==> src/rtl/alu_ctrl_pkg.sv <==
// Shared constants for the sequenced ALU controller: opcodes, function fields,
// ALU control codes, cycle-count width and FSM state encoding.
package alu_ctrl_pkg;

    // Opcodes
    localparam logic [5:0] OP_ADD   = 6'b000000;
    localparam logic [5:0] OP_SUB   = 6'b000001;
    localparam logic [5:0] OP_RTYPE = 6'b000010;
    localparam logic [5:0] OP_ADDIU = 6'b001001;
    localparam logic [5:0] OP_SLTI  = 6'b001010;
    localparam logic [5:0] OP_SLTIU = 6'b001011;
    localparam logic [5:0] OP_ANDI  = 6'b001100;
    localparam logic [5:0] OP_ORI   = 6'b001101;
    localparam logic [5:0] OP_LUI   = 6'b001111;

    // R-type function fields
    localparam logic [5:0] FN_JR    = 6'b001000;
    localparam logic [5:0] FN_BREAK = 6'b001101;
    localparam logic [5:0] FN_MULT  = 6'b011000;
    localparam logic [5:0] FN_MULTU = 6'b011001;
    localparam logic [5:0] FN_DIV   = 6'b011010;
    localparam logic [5:0] FN_DIVU  = 6'b011011;
    localparam logic [5:0] FN_ADD   = 6'b100000;
    localparam logic [5:0] FN_ADDU  = 6'b100001;
    localparam logic [5:0] FN_SUB   = 6'b100010;
    localparam logic [5:0] FN_SUBU  = 6'b100011;
    localparam logic [5:0] FN_AND   = 6'b100100;
    localparam logic [5:0] FN_OR    = 6'b100101;
    localparam logic [5:0] FN_XOR   = 6'b100110;
    localparam logic [5:0] FN_SLT   = 6'b101010;
    localparam logic [5:0] FN_SLTU  = 6'b101011;

    // ALU control codes
    localparam logic [3:0] ALU_AND   = 4'b0000;
    localparam logic [3:0] ALU_OR    = 4'b0001;
    localparam logic [3:0] ALU_ADD   = 4'b0010;
    localparam logic [3:0] ALU_XOR   = 4'b0011;
    localparam logic [3:0] ALU_ADDU  = 4'b0100;
    localparam logic [3:0] ALU_SUBU  = 4'b0101;
    localparam logic [3:0] ALU_SUB   = 4'b0110;
    localparam logic [3:0] ALU_SLT   = 4'b0111;
    localparam logic [3:0] ALU_MULT  = 4'b1000;
    localparam logic [3:0] ALU_MULTU = 4'b1001;
    localparam logic [3:0] ALU_LUI   = 4'b1010;
    localparam logic [3:0] ALU_SLTU  = 4'b1011;
    localparam logic [3:0] ALU_DIV   = 4'b1100;
    localparam logic [3:0] ALU_DIVU  = 4'b1101;
    localparam logic [3:0] ALU_BREAK = 4'b1111;

    localparam int CNT_W = 8;

    // FSM state encoding
    localparam logic [1:0] S_IDLE = 2'd0;
    localparam logic [1:0] S_BUSY = 2'd1;
    localparam logic [1:0] S_HALT = 2'd2;

    typedef enum logic [1:0] {
        ST_IDLE = S_IDLE,
        ST_BUSY = S_BUSY,
        ST_HALT = S_HALT
    } state_e;

endpackage

==> src/rtl/alu_ctrl_decode.sv <==
// Combinational op/funct decoder. Division is recognised only when
// ALU_CTRL_SEQ_DIV_EN is defined; otherwise div/divu fall through as illegal.
module alu_ctrl_decode
    import alu_ctrl_pkg::*;
(
    input  logic [5:0] op,
    input  logic [5:0] funct,
    output logic [3:0] code,
    output logic       is_multi,
    output logic       is_div,
    output logic       is_break,
    output logic       is_illegal
);

    always_comb begin
        code       = ALU_AND;
        is_multi   = 1'b0;
        is_div     = 1'b0;
        is_break   = 1'b0;
        is_illegal = 1'b0;
        case (op)
            OP_ADD:   code = ALU_ADD;
            OP_SUB:   code = ALU_SUB;
            OP_ORI:   code = ALU_OR;
            OP_ANDI:  code = ALU_AND;
            OP_ADDIU: code = ALU_ADDU;
            OP_SLTI:  code = ALU_SLT;
            OP_SLTIU: code = ALU_SLTU;
            OP_LUI:   code = ALU_LUI;
            OP_RTYPE: begin
                case (funct)
                    FN_AND:   code = ALU_AND;
                    FN_OR:    code = ALU_OR;
                    FN_ADD:   code = ALU_ADD;
                    FN_JR:    code = ALU_ADD;
                    FN_XOR:   code = ALU_XOR;
                    FN_ADDU:  code = ALU_ADDU;
                    FN_SUBU:  code = ALU_SUBU;
                    FN_SUB:   code = ALU_SUB;
                    FN_SLT:   code = ALU_SLT;
                    FN_SLTU:  code = ALU_SLTU;
                    FN_MULT: begin
                        code     = ALU_MULT;
                        is_multi = 1'b1;
                    end
                    FN_MULTU: begin
                        code     = ALU_MULTU;
                        is_multi = 1'b1;
                    end
`ifdef ALU_CTRL_SEQ_DIV_EN
                    FN_DIV: begin
                        code     = ALU_DIV;
                        is_multi = 1'b1;
                        is_div   = 1'b1;
                    end
                    FN_DIVU: begin
                        code     = ALU_DIVU;
                        is_multi = 1'b1;
                        is_div   = 1'b1;
                    end
`endif
                    FN_BREAK: begin
                        code     = ALU_BREAK;
                        is_break = 1'b1;
                    end
                    default: is_illegal = 1'b1;
                endcase
            end
            default: is_illegal = 1'b1;
        endcase
    end

endmodule

==> src/rtl/alu_ctrl_seq.sv <==
// Registered ALU controller with multi-cycle mult/div sequencing and HI/LO strobe.
// Define ALU_CTRL_SEQ_DIV_EN to enable div/divu (DIV_CYCLES latency).
module alu_ctrl_seq
    import alu_ctrl_pkg::*;
#(
    parameter int CTRL_W      = 4,
    parameter int MULT_CYCLES = 4,
    parameter int DIV_CYCLES  = 32
) (
    input  logic              clk,
    input  logic              rst,
    input  logic              in_valid,
    output logic              in_ready,
    input  logic [5:0]        op,
    input  logic [5:0]        funct,
    output logic [CTRL_W-1:0] control,
    output logic              busy,
    output logic              out_valid,
    output logic              hilo_we,
    output logic              illegal,
    output logic              halt
);

    if (CTRL_W < 4) begin : g_bad_ctrl_w
        $error("alu_ctrl_seq: CTRL_W must be >= 4");
    end
    if (MULT_CYCLES < 1 || MULT_CYCLES > 255) begin : g_bad_mult
        $error("alu_ctrl_seq: MULT_CYCLES out of range 1..255");
    end
    if (DIV_CYCLES < 1 || DIV_CYCLES > 255) begin : g_bad_div
        $error("alu_ctrl_seq: DIV_CYCLES out of range 1..255");
    end

    localparam logic [CNT_W-1:0] MULT_LAT = CNT_W'(MULT_CYCLES);

    logic [3:0] dec_code;
    logic       dec_multi;
    logic       dec_div;
    logic       dec_break;
    logic       dec_illegal;

    alu_ctrl_decode u_decode (
        .op         (op),
        .funct      (funct),
        .code       (dec_code),
        .is_multi   (dec_multi),
        .is_div     (dec_div),
        .is_break   (dec_break),
        .is_illegal (dec_illegal)
    );

    logic [CNT_W-1:0] lat;
`ifdef ALU_CTRL_SEQ_DIV_EN
    localparam logic [CNT_W-1:0] DIV_LAT = CNT_W'(DIV_CYCLES);
    assign lat = dec_div ? DIV_LAT : MULT_LAT;
`else
    logic unused_dec_div;
    assign unused_dec_div = dec_div;
    assign lat = MULT_LAT;
`endif

    state_e            state_q, state_d;
    logic [CNT_W-1:0]  count_q, count_d;
    logic [CTRL_W-1:0] control_q, control_d;
    logic              busy_q, busy_d;
    logic              out_valid_q, out_valid_d;
    logic              hilo_we_q, hilo_we_d;
    logic              illegal_q, illegal_d;
    logic              halt_q, halt_d;
    logic              accept;

    // Handshake: a transfer happens on a rising edge where in_valid && in_ready;
    // in_ready depends only on state, never on in_valid. A stalled upstream
    // stage must hold op/funct stable until that edge.
    assign in_ready = (state_q == ST_IDLE);
    assign accept   = in_valid && in_ready;

    always_comb begin
        state_d     = state_q;
        count_d     = count_q;
        control_d   = control_q;
        busy_d      = busy_q;
        out_valid_d = 1'b0;
        hilo_we_d   = 1'b0;
        illegal_d   = 1'b0;
        halt_d      = halt_q;
        case (state_q)
            ST_IDLE: begin
                if (accept) begin
                    control_d = CTRL_W'(dec_code);
                    if (dec_break) begin
                        out_valid_d = 1'b1;
                        halt_d      = 1'b1;
                        state_d     = ST_HALT;
                    end else if (dec_multi && lat != 8'd1) begin
                        state_d = ST_BUSY;
                        count_d = lat - 8'd1;
                        busy_d  = 1'b1;
                    end else begin
                        out_valid_d = 1'b1;
                        hilo_we_d   = dec_multi;
                        illegal_d   = dec_illegal;
                    end
                end
            end
            ST_BUSY: begin
                if (count_q == 8'd1) begin
                    state_d     = ST_IDLE;
                    count_d     = '0;
                    busy_d      = 1'b0;
                    out_valid_d = 1'b1;
                    hilo_we_d   = 1'b1;
                end else begin
                    count_d = count_q - 8'd1;
                end
            end
            ST_HALT: state_d = ST_HALT;
            default: state_d = ST_IDLE;
        endcase
    end

    always_ff @(posedge clk or posedge rst) begin
        if (rst) begin
            state_q     <= ST_IDLE;
            count_q     <= '0;
            control_q   <= '0;
            busy_q      <= 1'b0;
            out_valid_q <= 1'b0;
            hilo_we_q   <= 1'b0;
            illegal_q   <= 1'b0;
            halt_q      <= 1'b0;
        end else begin
            state_q     <= state_d;
            count_q     <= count_d;
            control_q   <= control_d;
            busy_q      <= busy_d;
            out_valid_q <= out_valid_d;
            hilo_we_q   <= hilo_we_d;
            illegal_q   <= illegal_d;
            halt_q      <= halt_d;
        end
    end

    assign control   = control_q;
    assign busy      = busy_q;
    assign out_valid = out_valid_q;
    assign hilo_we   = hilo_we_q;
    assign illegal   = illegal_q;
    assign halt      = halt_q;

endmodule

==> config.mk <==
export PLATFORM = ihp-sg13g2
export DESIGN_NAME = alu_ctrl_seq
export DESIGN_NICKNAME = d
export VERILOG_FILES = /design/src/rtl/alu_ctrl_pkg.sv /design/src/rtl/alu_ctrl_decode.sv /design/src/rtl/alu_ctrl_seq.sv
export SDC_FILE = /design/constraint.sdc
export NUM_CORES = 1
export LEC_CHECK = 0
export BUFFER_PORTS_ARGS = -buffer_cell sg13g2_buf_2
export CAP_MARGIN = 20
export CORE_AREA = 22 22 85 88
export DETAILED_ROUTE_END_ITERATION = 12
export DIE_AREA = 0 0 107 110
export HOLD_SLACK_MARGIN = 0.03
export PLACE_DENSITY = 0.81
export SETUP_SLACK_MARGIN = 0.15
export SLEW_MARGIN = 15
export SYNTH_ARGS = -nofsm -noshare
export SYNTH_HDL_FRONTEND = slang
export SYNTH_SLANG_ARGS = --single-unit
==> constraint.sdc <==
create_clock -name clk -period 2.1 [get_ports clk]
set_input_delay 0.105 -clock clk [delete_from_list [all_inputs] [get_ports clk]]
set_output_delay 0.105 -clock clk [all_outputs]
set_load 0.1 [all_outputs]
==> results of run 1 <==
## critical path, cell delays in order, from the launching register on
cell and delay [ns]:
dfrbpq_1 0.24, nand2b_1 0.21, nor2_1 0.16, nand2_1 0.11
nor3_1 0.10, a21o_1 0.09
## registers in the layout, summed over array words and instances, names as in the netlist
| name | flops |
|---|---|
| hilo_we | 1 |
| illegal | 1 |
| halt | 1 |
| control | 4 |
| state_q | 2 |
| out_valid | 1 |
| count_q | 8 |
| busy | 1 |
## cells by family after synthesis
family / count (synthesis) / share of synthesized area
simple gates: 70 / 0.310
flops: 19 / 0.424
compound gates: 43 / 0.195
xor+xnor: 3 / 0.0199
buf+inv: 13 / 0.0422
mux: 1 / 0.00827
## cell type report
class / count / area [µm²] / area share
Clock buffer: 5 / 45.4 / 0.0184
Sequential cell: 19 / 931 / 0.377
Timing Repair Buffer: 30 / 261 / 0.106
Clock inverter: 1 / 5.44 / 0.00221
Multi-Input combinational cell: 117 / 1170 / 0.474
Inverter: 10 / 54.4 / 0.0221
## metrics by stage
stage,area [µm²],power [mW],utilization,setup slack [ns]
after floorplan,2190,0.624,-,0.486
after global placement,2420,0.659,0.598,1.03
after detailed placement,2420,0.664,0.598,0.999
after CTS,2470,0.783,0.611,1.09
after global routing,2470,0.809,0.611,1.02
final,2470,0.779,0.611,1.09
## cells in the mapped netlist, types with 2 or more instances
library cell / count / area share
inv_1: 10 / 0.025
nand2b_1: 6 / 0.025
buf_4: 2 / 0.013
nor2_1: 13 / 0.043
nand2_1: 7 / 0.023
a21oi_1: 16 / 0.066
nor4_1: 7 / 0.035
and2_1: 4 / 0.017
nor2b_1: 6 / 0.025
nor3_1: 6 / 0.025
nor4_2: 2 / 0.020
xor2_1: 2 / 0.013
dfrbpq_1: 19 / 0.42
nand3b_1: 2 / 0.012
nand3_1: 4 / 0.017
nand4_1: 2 / 0.0099
or2_1: 4 / 0.017
a22oi_1: 3 / 0.015
o21ai_1: 16 / 0.066
a21o_1: 6 / 0.035
## power groups by stage
stage	combinational (mW)	clock, mW	sequential (mW)
6_report	0.122	0.122	0.535
5_1_grt	0.134	0.138	0.538
4_1_cts	0.122	0.125	0.535
3_5_place_dp	0.121	0	0.543
3_3_place_gp	0.117	0	0.541
2_1_floorplan	0.0600	0	0.564
## metal layers
layer | part of all wire | GRT usage | up-vias | wire length [µm]
Metal2 | 0.54 | 0.140 | 503 | 2210
Metal1 | - | - | 610 | -
Metal4 | 0.050 | 0 | 3 | 204
Metal5 | 0.0088 | 0 | - | 36
Metal3 | 0.40 | 0.0745 | 32 | 1650
## how the worst max path moves through the flow
stage	endpoint	cells after the start	slack (ns)	start
global placement	control[2]	6	1.03	op[1]
detailed placement	control[2]	6	1.0	op[1]
CTS	count_q[7]	5	1.09	state_q[0]
finish	count_q[7]	5	1.09	state_q[0]
floorplan	control[0]	5	0.49	state_q[0]
global route	count_q[7]	5	1.02	state_q[0]
==> run_results.csv, run 1 <==
group,metric,value,unit
die,die_x,107,µm
placed_design,place_congestion,0.464,
cells_and_area,diodes,0,
die,core,4040,µm²
yosys,synth-main-ff-cell,"dfrbpq_1",
yosys,yosysWarningCount,1,
clock_network,cts-root-buf,"buf_2",
sta,worst_pin_slew,0.266,ns
clock_network,clk_latency,0.19,ns
die,num_rows,17,
detailed_routing,viasPerCell,6.31,
clock_network,postCtsHoldBufs,0,
job,cap_violations,0,
global_routing,grt_pass1_vias,1160,
sta,hold_violations,0,
worst_setup_path,path_max_fanout,8,
worst_setup_path,reg2reg_depth,5,
yosys,syn_inst,149,
detailed_routing,firstDrtPassIters,4,
worst_setup_path,r2r-end,"count_q[7]",
placed_design,post-place-cells,176,
detailed_routing,vias,1148,
clock_network,numCtsBuffers,5,
die,die_h,110,µm
sta,rsz0062_at_grt,"false",
detailed_routing,drc,0,
die,ios,25,
die,die_area,11800,µm²
power,ir_drop,2.26,mV
sta,drv_fanout,0,
cells_and_area,drive_above_1_share,0.198,
clock_network,ctsHtreeMaxLevel,2,
clock_network,post-cts-setup-buffers,0,
die,initial_core_util,0.543,
power,clock_power_share,0.157,
yosys,ys_seq_area_frac,0.424,
yosys,synth_cell_type_count,32,
cells_and_area,fin_nets,198,
sta,final-setup-viol-count,0,
worst_setup_path,reg2reg_setup_slack,1.09,ns
cells_and_area,area_delta_synth_final,12.5,%
die,tap-cell-count,0,
worst_hold_path,hold_class,"input port to register",
worst_setup_path,arrival,1.09,ns
global_routing,grt_pass1_wl,6760,µm
power,p_per_area,316,nW/µm²
power,leakage,108,nW
sta,fin_tns_setup,0,ns
worst_setup_path,worst_setup_path_end_kind,"register",
worst_hold_path,min_to,"state_q[1]",
sta,finClkSkew,0.00466,ns
detailed_routing,wire_per_inst,22.6,µm
yosys,synth_seq_cells,19,
sta,relSlewSlack,0.894,
global_routing,antenna_found_initial,0,
clock_network,clock_sinks,19,
cells_and_area,layout_commonest_cell,"buf_2",
global_routing,track_usage,0.0518,
sta,max_freq,990,MHz
cells_and_area,num-fill-cells,224,
sta,period_share,0.481,
worst_setup_path,required,2.18,ns
yosys,syn_area,2190,µm²
sta,whs,0.129,ns
placed_design,io_buffers,24,
worst_hold_path,hp-start,"in_valid",
worst_setup_path,timing.rr.start,"state_q[0]",
power,p_int,604,µW
clock_network,cts_resized,0,
global_routing,grt_overflow,0,
clock_network,clockBufferDepth,2,
power,seq_power_share,0.687,
cells_and_area,final_cell_mix,"buf_2, dfrbpq_1, a21oi_1, o21ai_1, nor2_1",
power,p_sw_frac,0.225,
worst_setup_path,critPathKind,"register to register",
detailed_routing,wl,4110,µm
placed_design,dp_hpwl,3380,µm
power,pwr-share-comb,0.156,
sta,min_period,1.01,ns
yosys,synth_nets,164,
global_routing,grt_max_degree,9,
yosys,avgSynthCellArea,14.7,µm²
clock_network,clk_pin_slew,0.06,ns
power,switchingPower,175,µW
cells_and_area,instances_no_fill,182,
detailed_routing,ant_nets,0,
detailed_routing,first_iter_violations,62,
run_status,status,"completed",
clock_network,cts_tree,"built",
sta,drv_slew,0,
worst_hold_path,hold_depth,3,
worst_setup_path,start_kind,"register",
Note: power is estimated with default switching activity, not from simulation.
==> run 2, diff against run 1 <==
--- a/config.mk
+++ b/config.mk
@@ -5,13 +5,14 @@
 export SDC_FILE = /design/constraint.sdc
 export NUM_CORES = 1
 export LEC_CHECK = 0
+export ABC_AREA = 1
 export BUFFER_PORTS_ARGS = -buffer_cell sg13g2_buf_2
 export CAP_MARGIN = 20
-export CORE_AREA = 22 22 85 88
+export CORE_MARGIN = 22
+export CORE_UTILIZATION = 50
 export DETAILED_ROUTE_END_ITERATION = 12
-export DIE_AREA = 0 0 107 110
 export HOLD_SLACK_MARGIN = 0.03
-export PLACE_DENSITY = 0.81
+export PLACE_DENSITY = 0.76
 export SETUP_SLACK_MARGIN = 0.15
 export SLEW_MARGIN = 15
 export SYNTH_ARGS = -nofsm -noshare
==> constraint.sdc (replaced) <==
create_clock -name clk -period 0.9 [get_ports clk]
set_input_delay 0.045 -clock clk [delete_from_list [all_inputs] [get_ports clk]]
set_output_delay 0.045 -clock clk [all_outputs]
set_load 0.1 [all_outputs]
==> run 2 against run 1 <==
Net effect:
- die area increased by 4.3%
- worst hold slack got worse by 0.045 ns
- via count is 25% higher
- sequential power rose to 3.3 times the previous value
- highest routed layer is now Metal4
==> run_results.csv, run 2 <==
group,metric,value,unit
placed_design,dp_slack,-0.0332,ns
worst_setup_path,critPathKind,"register to register",
power,ir_drop,18.4,mV
yosys,synth_top_area_frac,0.417,
cells_and_area,layout_commonest_cell,"buf_2",
die,die_x,111,µm
sta,hold_violations,0,
global_routing,grt_max_degree,9,
clock_network,ctsHtreeMaxLevel,2,
detailed_routing,firstDrtPassIters,4,
worst_hold_path,hp-start,"in_valid",
sta,whs,0.0838,ns
cells_and_area,final_cell_mix,"buf_2, nand2_1, buf_1, nor2_1, inv_1",
sta,setup_slack,0.00824,ns
detailed_routing,viasPerCell,5.64,
sta,max_freq,1120,MHz
cells_and_area,final_core_util,0.732,
yosys,synth_nets,194,
global_routing,grt_pass1_wl,7980,µm
worst_setup_path,path_max_fanout,4,
power,power.total,4.14,mW
worst_setup_path,timing.rr.start,"state_q[0]",
yosys,synth_cell_type_count,20,
die,die_area,12300,µm²
yosys,syn_area,2230,µm²
clock_network,clk_latency,0.20,ns
global_routing,grt_pass1_vias,1376,
detailed_routing,wl_metal4,244,µm
yosys,yosysWarningCount,1,
worst_setup_path,reg2reg_setup_slack,0.008,ns
worst_setup_path,arrival,0.97,ns
run_status,status,"completed",
clock_network,clock_sinks,19,
worst_setup_path,required,0.98,ns
placed_design,dp_hpwl,3680,µm
cells_and_area,final_area,3120,µm²
yosys,syn_inst,179,
yosys,synth_most_common_cell,"nand2_1",
yosys,yosysTopAreaCell,"dfrbpq_1",
sta,relSlewSlack,0.913,
placed_design,place_area,2670,µm²
global_routing,track_usage,0.0582,
sta,drv_slew,0,
die,die_h,111,µm
worst_hold_path,min_to,"busy",
detailed_routing,wl_metal3,2120,µm
yosys,avgSynthCellArea,12.5,µm²
clock_network,clockBufferDepth,2,
cells_and_area,area_delta_synth_final,39.7,%
detailed_routing,drc,0,
power,p_per_area,1330,nW/µm²
clock_network,cts-root-buf,"buf_2",
detailed_routing,ant_nets,0,
placed_design,place_congestion,0.504,
cells_and_area,fin_nets,269,
yosys,ys_top_cells_by_count,"nand2_1, nor2_1, inv_1",
global_routing,antenna_found_initial,0,
yosys,synthTopCellsByArea,"dfrbpq_1, nand2_1, nor2_1, inv_1, nand3_1",
die,initial_core_util,0.524,
power,leakage,94.6,nW
cells_and_area,largest_reg_flops,8,
cells_and_area,num-fill-cells,196,
yosys,synth_seq_cells,19,
die,tap-cell-count,0,
sta,finClkSkew,0.00803,ns
sta,period_share,0.991,
detailed_routing,wl,5260,µm
cells_and_area,largest_register,"count_q",
die,core,4260,µm²
clock_network,clk_pin_slew,0.06,ns
yosys,ys_seq_area_frac,0.417,
clock_network,numCtsBuffers,5,
worst_setup_path,start_kind,"register",
sta,worst_pin_slew,0.218,ns
detailed_routing,vias,1438,
cells_and_area,diodes,0,
clock_network,cts_tree,"built",
die,num_rows,17,
sta,min_period,0.892,ns
sta,final-setup-viol-count,0,
worst_hold_path,hold_class,"input port to register",
clock_network,postCtsHoldBufs,0,
placed_design,io_buffers,24,
worst_setup_path,worst_setup_path_end_kind,"register",
detailed_routing,wl_metal2,2900,µm
global_routing,grt_overflow,0,
sta,drv_fanout,0,
job,cap_violations,0,
die,ios,25,
worst_setup_path,reg2reg_depth,5,
worst_setup_path,r2r-end,"control[0]",
detailed_routing,wire_per_inst,20.6,µm
yosys,synth-main-ff-cell,"dfrbpq_1",
sta,rsz0062_at_grt,"true",
worst_hold_path,hold_depth,3,
cells_and_area,drive_above_1_share,0.369,
detailed_routing,first_iter_violations,79,
## run 2: cell types whose count changed after synthesis, sizes merged, moves of 9 or more
| cell | before | now |
|---|---|---|
| o21ai | 16 | 5 |
| inv | 10 | 21 |
| nor2 | 14 | 36 |
| nand2 | 7 | 46 |
| nor4 | 9 | 0 |
## run 2: cells by family after synthesis
| group | Yosys count | share of synthesized area |
|---|---|---|
| AND/OR/NAND/NOR | 116 | 0.417 |
| XOR/XNOR | 1 | 0.00651 |
| AO/OA/AOI/OAI | 22 | 0.102 |
| buffers and inverters | 21 | 0.0570 |
| flip-flops | 19 | 0.417 |
## run 2: area by class of cell
cell class,count,area (µm²),share of cell area
multi-input combinational,139,1320,0.422
clock inverter,1,5.44,0.00175
sequential,19,940,0.302
clock buffer,7,59.9,0.0192
inverter,21,149,0.0478
timing repair buffer,68,646,0.207
## run 2: what timing repair did
item                       in CTS  in global routing
pin swaps                      13                 17
resized for setup              30                 28
setup endpoints to repair      17                 20
setup buffers                   9                 10
## run 2: metrics by stage
step | setup TNS (ns) | instances
2_1_floorplan | -2.46 | 179
3_5_place_dp | -0.168 | 228
5_1_grt | -0.161 | 255
3_3_place_gp | 0 | 228
6_report | 0 | 255
4_1_cts | 0 | 245
## run 2: report_power, final
part | total [mW] | internal (mW) | switching (mW)
Clock | 0.326 | 0.138 | 0.187
Combinational | 2.05 | 0.799 | 1.25
Sequential | 1.77 | 1.61 | 0.152
## run 2: per-layer routing
| metal | vias up | share of wire | global-route usage |
|---|---|---|---|
| Metal1 | 734 | - | - |
| Metal2 | 658 | 0.55 | 0.155 |
| Metal3 | 46 | 0.40 | 0.0858 |
| Metal4 | 0 | 0.046 | 0.00158 |
| Metal5 | - | 0 | 0 |
## run 2: how the worst max path moves through the flow
stage | start | end | slack (ns) | cells after the start
6_report | state_q[0] | control[0] | 0.008 | 5
5_1_grt | count_q[2] | count_q[7] | -0.06 | 7
4_1_cts | count_q[0] | busy | 0.06 | 9
3_5_place_dp | count_q[0] | busy | -0.03 | 9
3_3_place_gp | funct[5] | busy | 0.004 | 9
2_1_floorplan | state_q[1] | busy | -0.17 | 6
## run 2: worst max-delay path, cell delays in order (launching register included)
cell and delay (ns):
dfrbpq_2 0.20, nor2_2 0.10, nand2_2 0.12, a21o_1 0.15
nor3_2 0.12, a21oi_2 0.07
==> run 3, diff against run 2 <==
--- a/config.mk
+++ b/config.mk
@@ -17,4 +17,5 @@
 export SLEW_MARGIN = 15
 export SYNTH_ARGS = -nofsm -noshare
 export SYNTH_HDL_FRONTEND = slang
+export SYNTH_HIERARCHICAL = 1
 export SYNTH_SLANG_ARGS = --single-unit
==> run 3 against run 2 <==
Net effect:
- cell area increased by 1.3%
- sequential power is 38% lower
- routed wire length fell by 9.0%
- sequential share of layout area down 0.27 points
- flip-flop and latch count unchanged
==> run_results.csv, run 3 <==
group,metric,value,unit
run_status,status,"completed",
yosys,avgSynthCellArea,13.2,µm²
worst_setup_path,start_kind,"register",
sta,drv_slew,0,
sta,relSlewSlack,0.914,
worst_setup_path,reg2reg_depth,5,
die,core,4260,µm²
die,die_area,12200,µm²
worst_setup_path,crit_path_max_incr_delay,0.22,ns
detailed_routing,drc,0,
die,num_rows,17,
yosys,syn_area,2210,µm²
sta,finClkSkew,0.00643,ns
worst_setup_path,timing.rr.start,"state_q[1]",
cells_and_area,drive_above_1_share,0.410,
worst_hold_path,hold_class,"input port to register",
die,die_h,110,µm
global_routing,grt_max_degree,9,
placed_design,io_buffers,24,
clock_network,clk_latency,0.19,ns
worst_setup_path,critPathKind,"register to register",
cells_and_area,largest_reg_flops,8,
global_routing,grt_overflow,0,
clock_network,postCtsHoldBufs,0,
detailed_routing,ant_nets,0,
worst_setup_path,arrival,0.93,ns
clock_network,cts_tree,"built",
detailed_routing,firstDrtPassIters,4,
sta,worst_pin_slew,0.217,ns
worst_setup_path,crit_path_start,"state_q[1]",
power,leakage,89.6,nW
worst_setup_path,r2r-end,"control[3]",
power,p_per_area,495,nW/µm²
sta,min_period,0.850,ns
placed_design,place_area,2710,µm²
die,ios,25,
detailed_routing,viasPerCell,5.59,
sta,hold_violations,0,
worst_setup_path,required,0.98,ns
detailed_routing,wl,4790,µm
detailed_routing,vias,1404,
yosys,yosysWarningCount,4,
detailed_routing,first_iter_violations,142,
job,cap_violations,0,
cells_and_area,final_cell_mix,"buf_1, buf_2, nand3_1, nand2_1, inv_1",
clock_network,cts-root-buf,"buf_2",
sta,whs,0.0633,ns
worst_setup_path,critPathSlowestCell,"dfrbpq_2",
yosys,syn_inst,167,
sta,rsz0062_at_grt,"true",
cells_and_area,diodes,0,
sta,final-setup-viol-count,0,
cells_and_area,layout_commonest_cell,"buf_1",
clock_network,numCtsBuffers,5,
worst_setup_path,path_max_fanout,4,
sta,max_freq,1180,MHz
power,power.total,1.56,mW
cells_and_area,fin_nets,265,
sta,drv_fanout,0,
cells_and_area,final_area,3160,µm²
worst_setup_path,cp-endpoint,"control[3]",
global_routing,antenna_found_initial,0,
worst_setup_path,reg2reg_setup_slack,0.05,ns
global_routing,grt_pass1_wl,7510,µm
yosys,synth_nets,182,
die,initial_core_util,0.518,
die,die_x,110,µm
clock_network,clockBufferDepth,2,
worst_setup_path,worstPathCellList,"nor2_2 -> nand2_2 -> buf_1 -> buf_2 -> mux2_2",
global_routing,track_usage,0.0550,
placed_design,dp_hpwl,3610,µm
clock_network,clk_pin_slew,0.06,ns
worst_setup_path,worst_setup_path_end_kind,"register",
power,ir_drop,3.04,mV
clock_network,clock_sinks,19,
detailed_routing,wire_per_inst,19.1,µm
global_routing,grt_pass1_vias,1293,
placed_design,place_congestion,0.520,
cells_and_area,area_delta_synth_final,43.0,%
cells_and_area,largest_register,"count_q",
sta,period_share,0.944,
clock_network,ctsHtreeMaxLevel,2,
die,tap-cell-count,0,
## run 3: cell types whose count changed in the layout (fill, tap and decap cells not counted), sizes merged, moves of 2 or more
| cell | before | now |
|---|---|---|
| a21o | 7 | 0 |
| nand2 | 46 | 33 |
| mux2 | 0 | 4 |
| nor2b | 6 | 4 |
| buf | 75 | 83 |
| inv | 22 | 27 |
| nor2 | 36 | 24 |
| nand3 | 11 | 21 |
| a21oi | 9 | 5 |
| o21ai | 5 | 13 |
## run 3: through the flow
step                      setup slack (ns)  setup TNS [ns]  utilization  std cells
after floorplan                     -0.282           -3.30            -        167
after global placement             -0.0751          -0.621        0.636        228
after detailed placement            -0.112           -1.15        0.636        228
after CTS                           0.0814               0        0.676        242
after global routing              -0.00305        -0.00305        0.741        251
final                               0.0502               0        0.741        251
## run 3: area by class of cell
type / instances / area, µm²
Multi-Input combinational cell: 122 / 1240
Fill cell: 210 / 1100
Sequential cell: 19 / 943
Timing Repair Buffer: 76 / 748
Inverter: 26 / 163
Clock buffer: 7 / 59.9
Clock inverter: 1 / 5.44
## run 3: what timing repair did
| item | CTS | global route |
|---|---|---|
| gates resized for setup | 18 | 36 |
| setup endpoints to repair | 20 | 20 |
| pin swaps | 14 | 21 |
| cloned | 0 | 0 |
| setup buffers | 6 | 9 |
## run 3: how the worst min path moves through the flow
stage | to | startpoint | slack (ns) | cells after the start
after floorplan | illegal | in_valid | 0.16 | 2
after global placement | illegal | in_valid | 0.25 | 3
after detailed placement | illegal | in_valid | 0.26 | 3
after CTS | illegal | in_valid | 0.06 | 3
after global routing | illegal | in_valid | 0.07 | 3
final | illegal | in_valid | 0.06 | 3
## run 3: report_power, final
group	internal (mW)	switching (mW)
sequential	1.09	0
combinational	0.0725	0.0710
clock	0.138	0.184
## run 3: worst max-delay path: cells and delay by family (launching register included)
| kind | cells | cell delay [ns] |
|---|---|---|
| flip-flops | 1 | 0.22 |
| AND/OR/NAND/NOR | 2 | 0.21 |
| multiplexers | 1 | 0.14 |
| buffers and inverters | 2 | 0.17 |
## run 3: per-layer routing
metal | track usage | wire (µm) | share of wire | up-vias
Metal1 | - | - | - | 720
Metal2 | 0.158 | 2720 | 0.57 | 624
Metal3 | 0.0717 | 1730 | 0.36 | 60
Metal4 | 0.00198 | 342 | 0.071 | 0
Metal5 | 0 | 0 | 0 | -
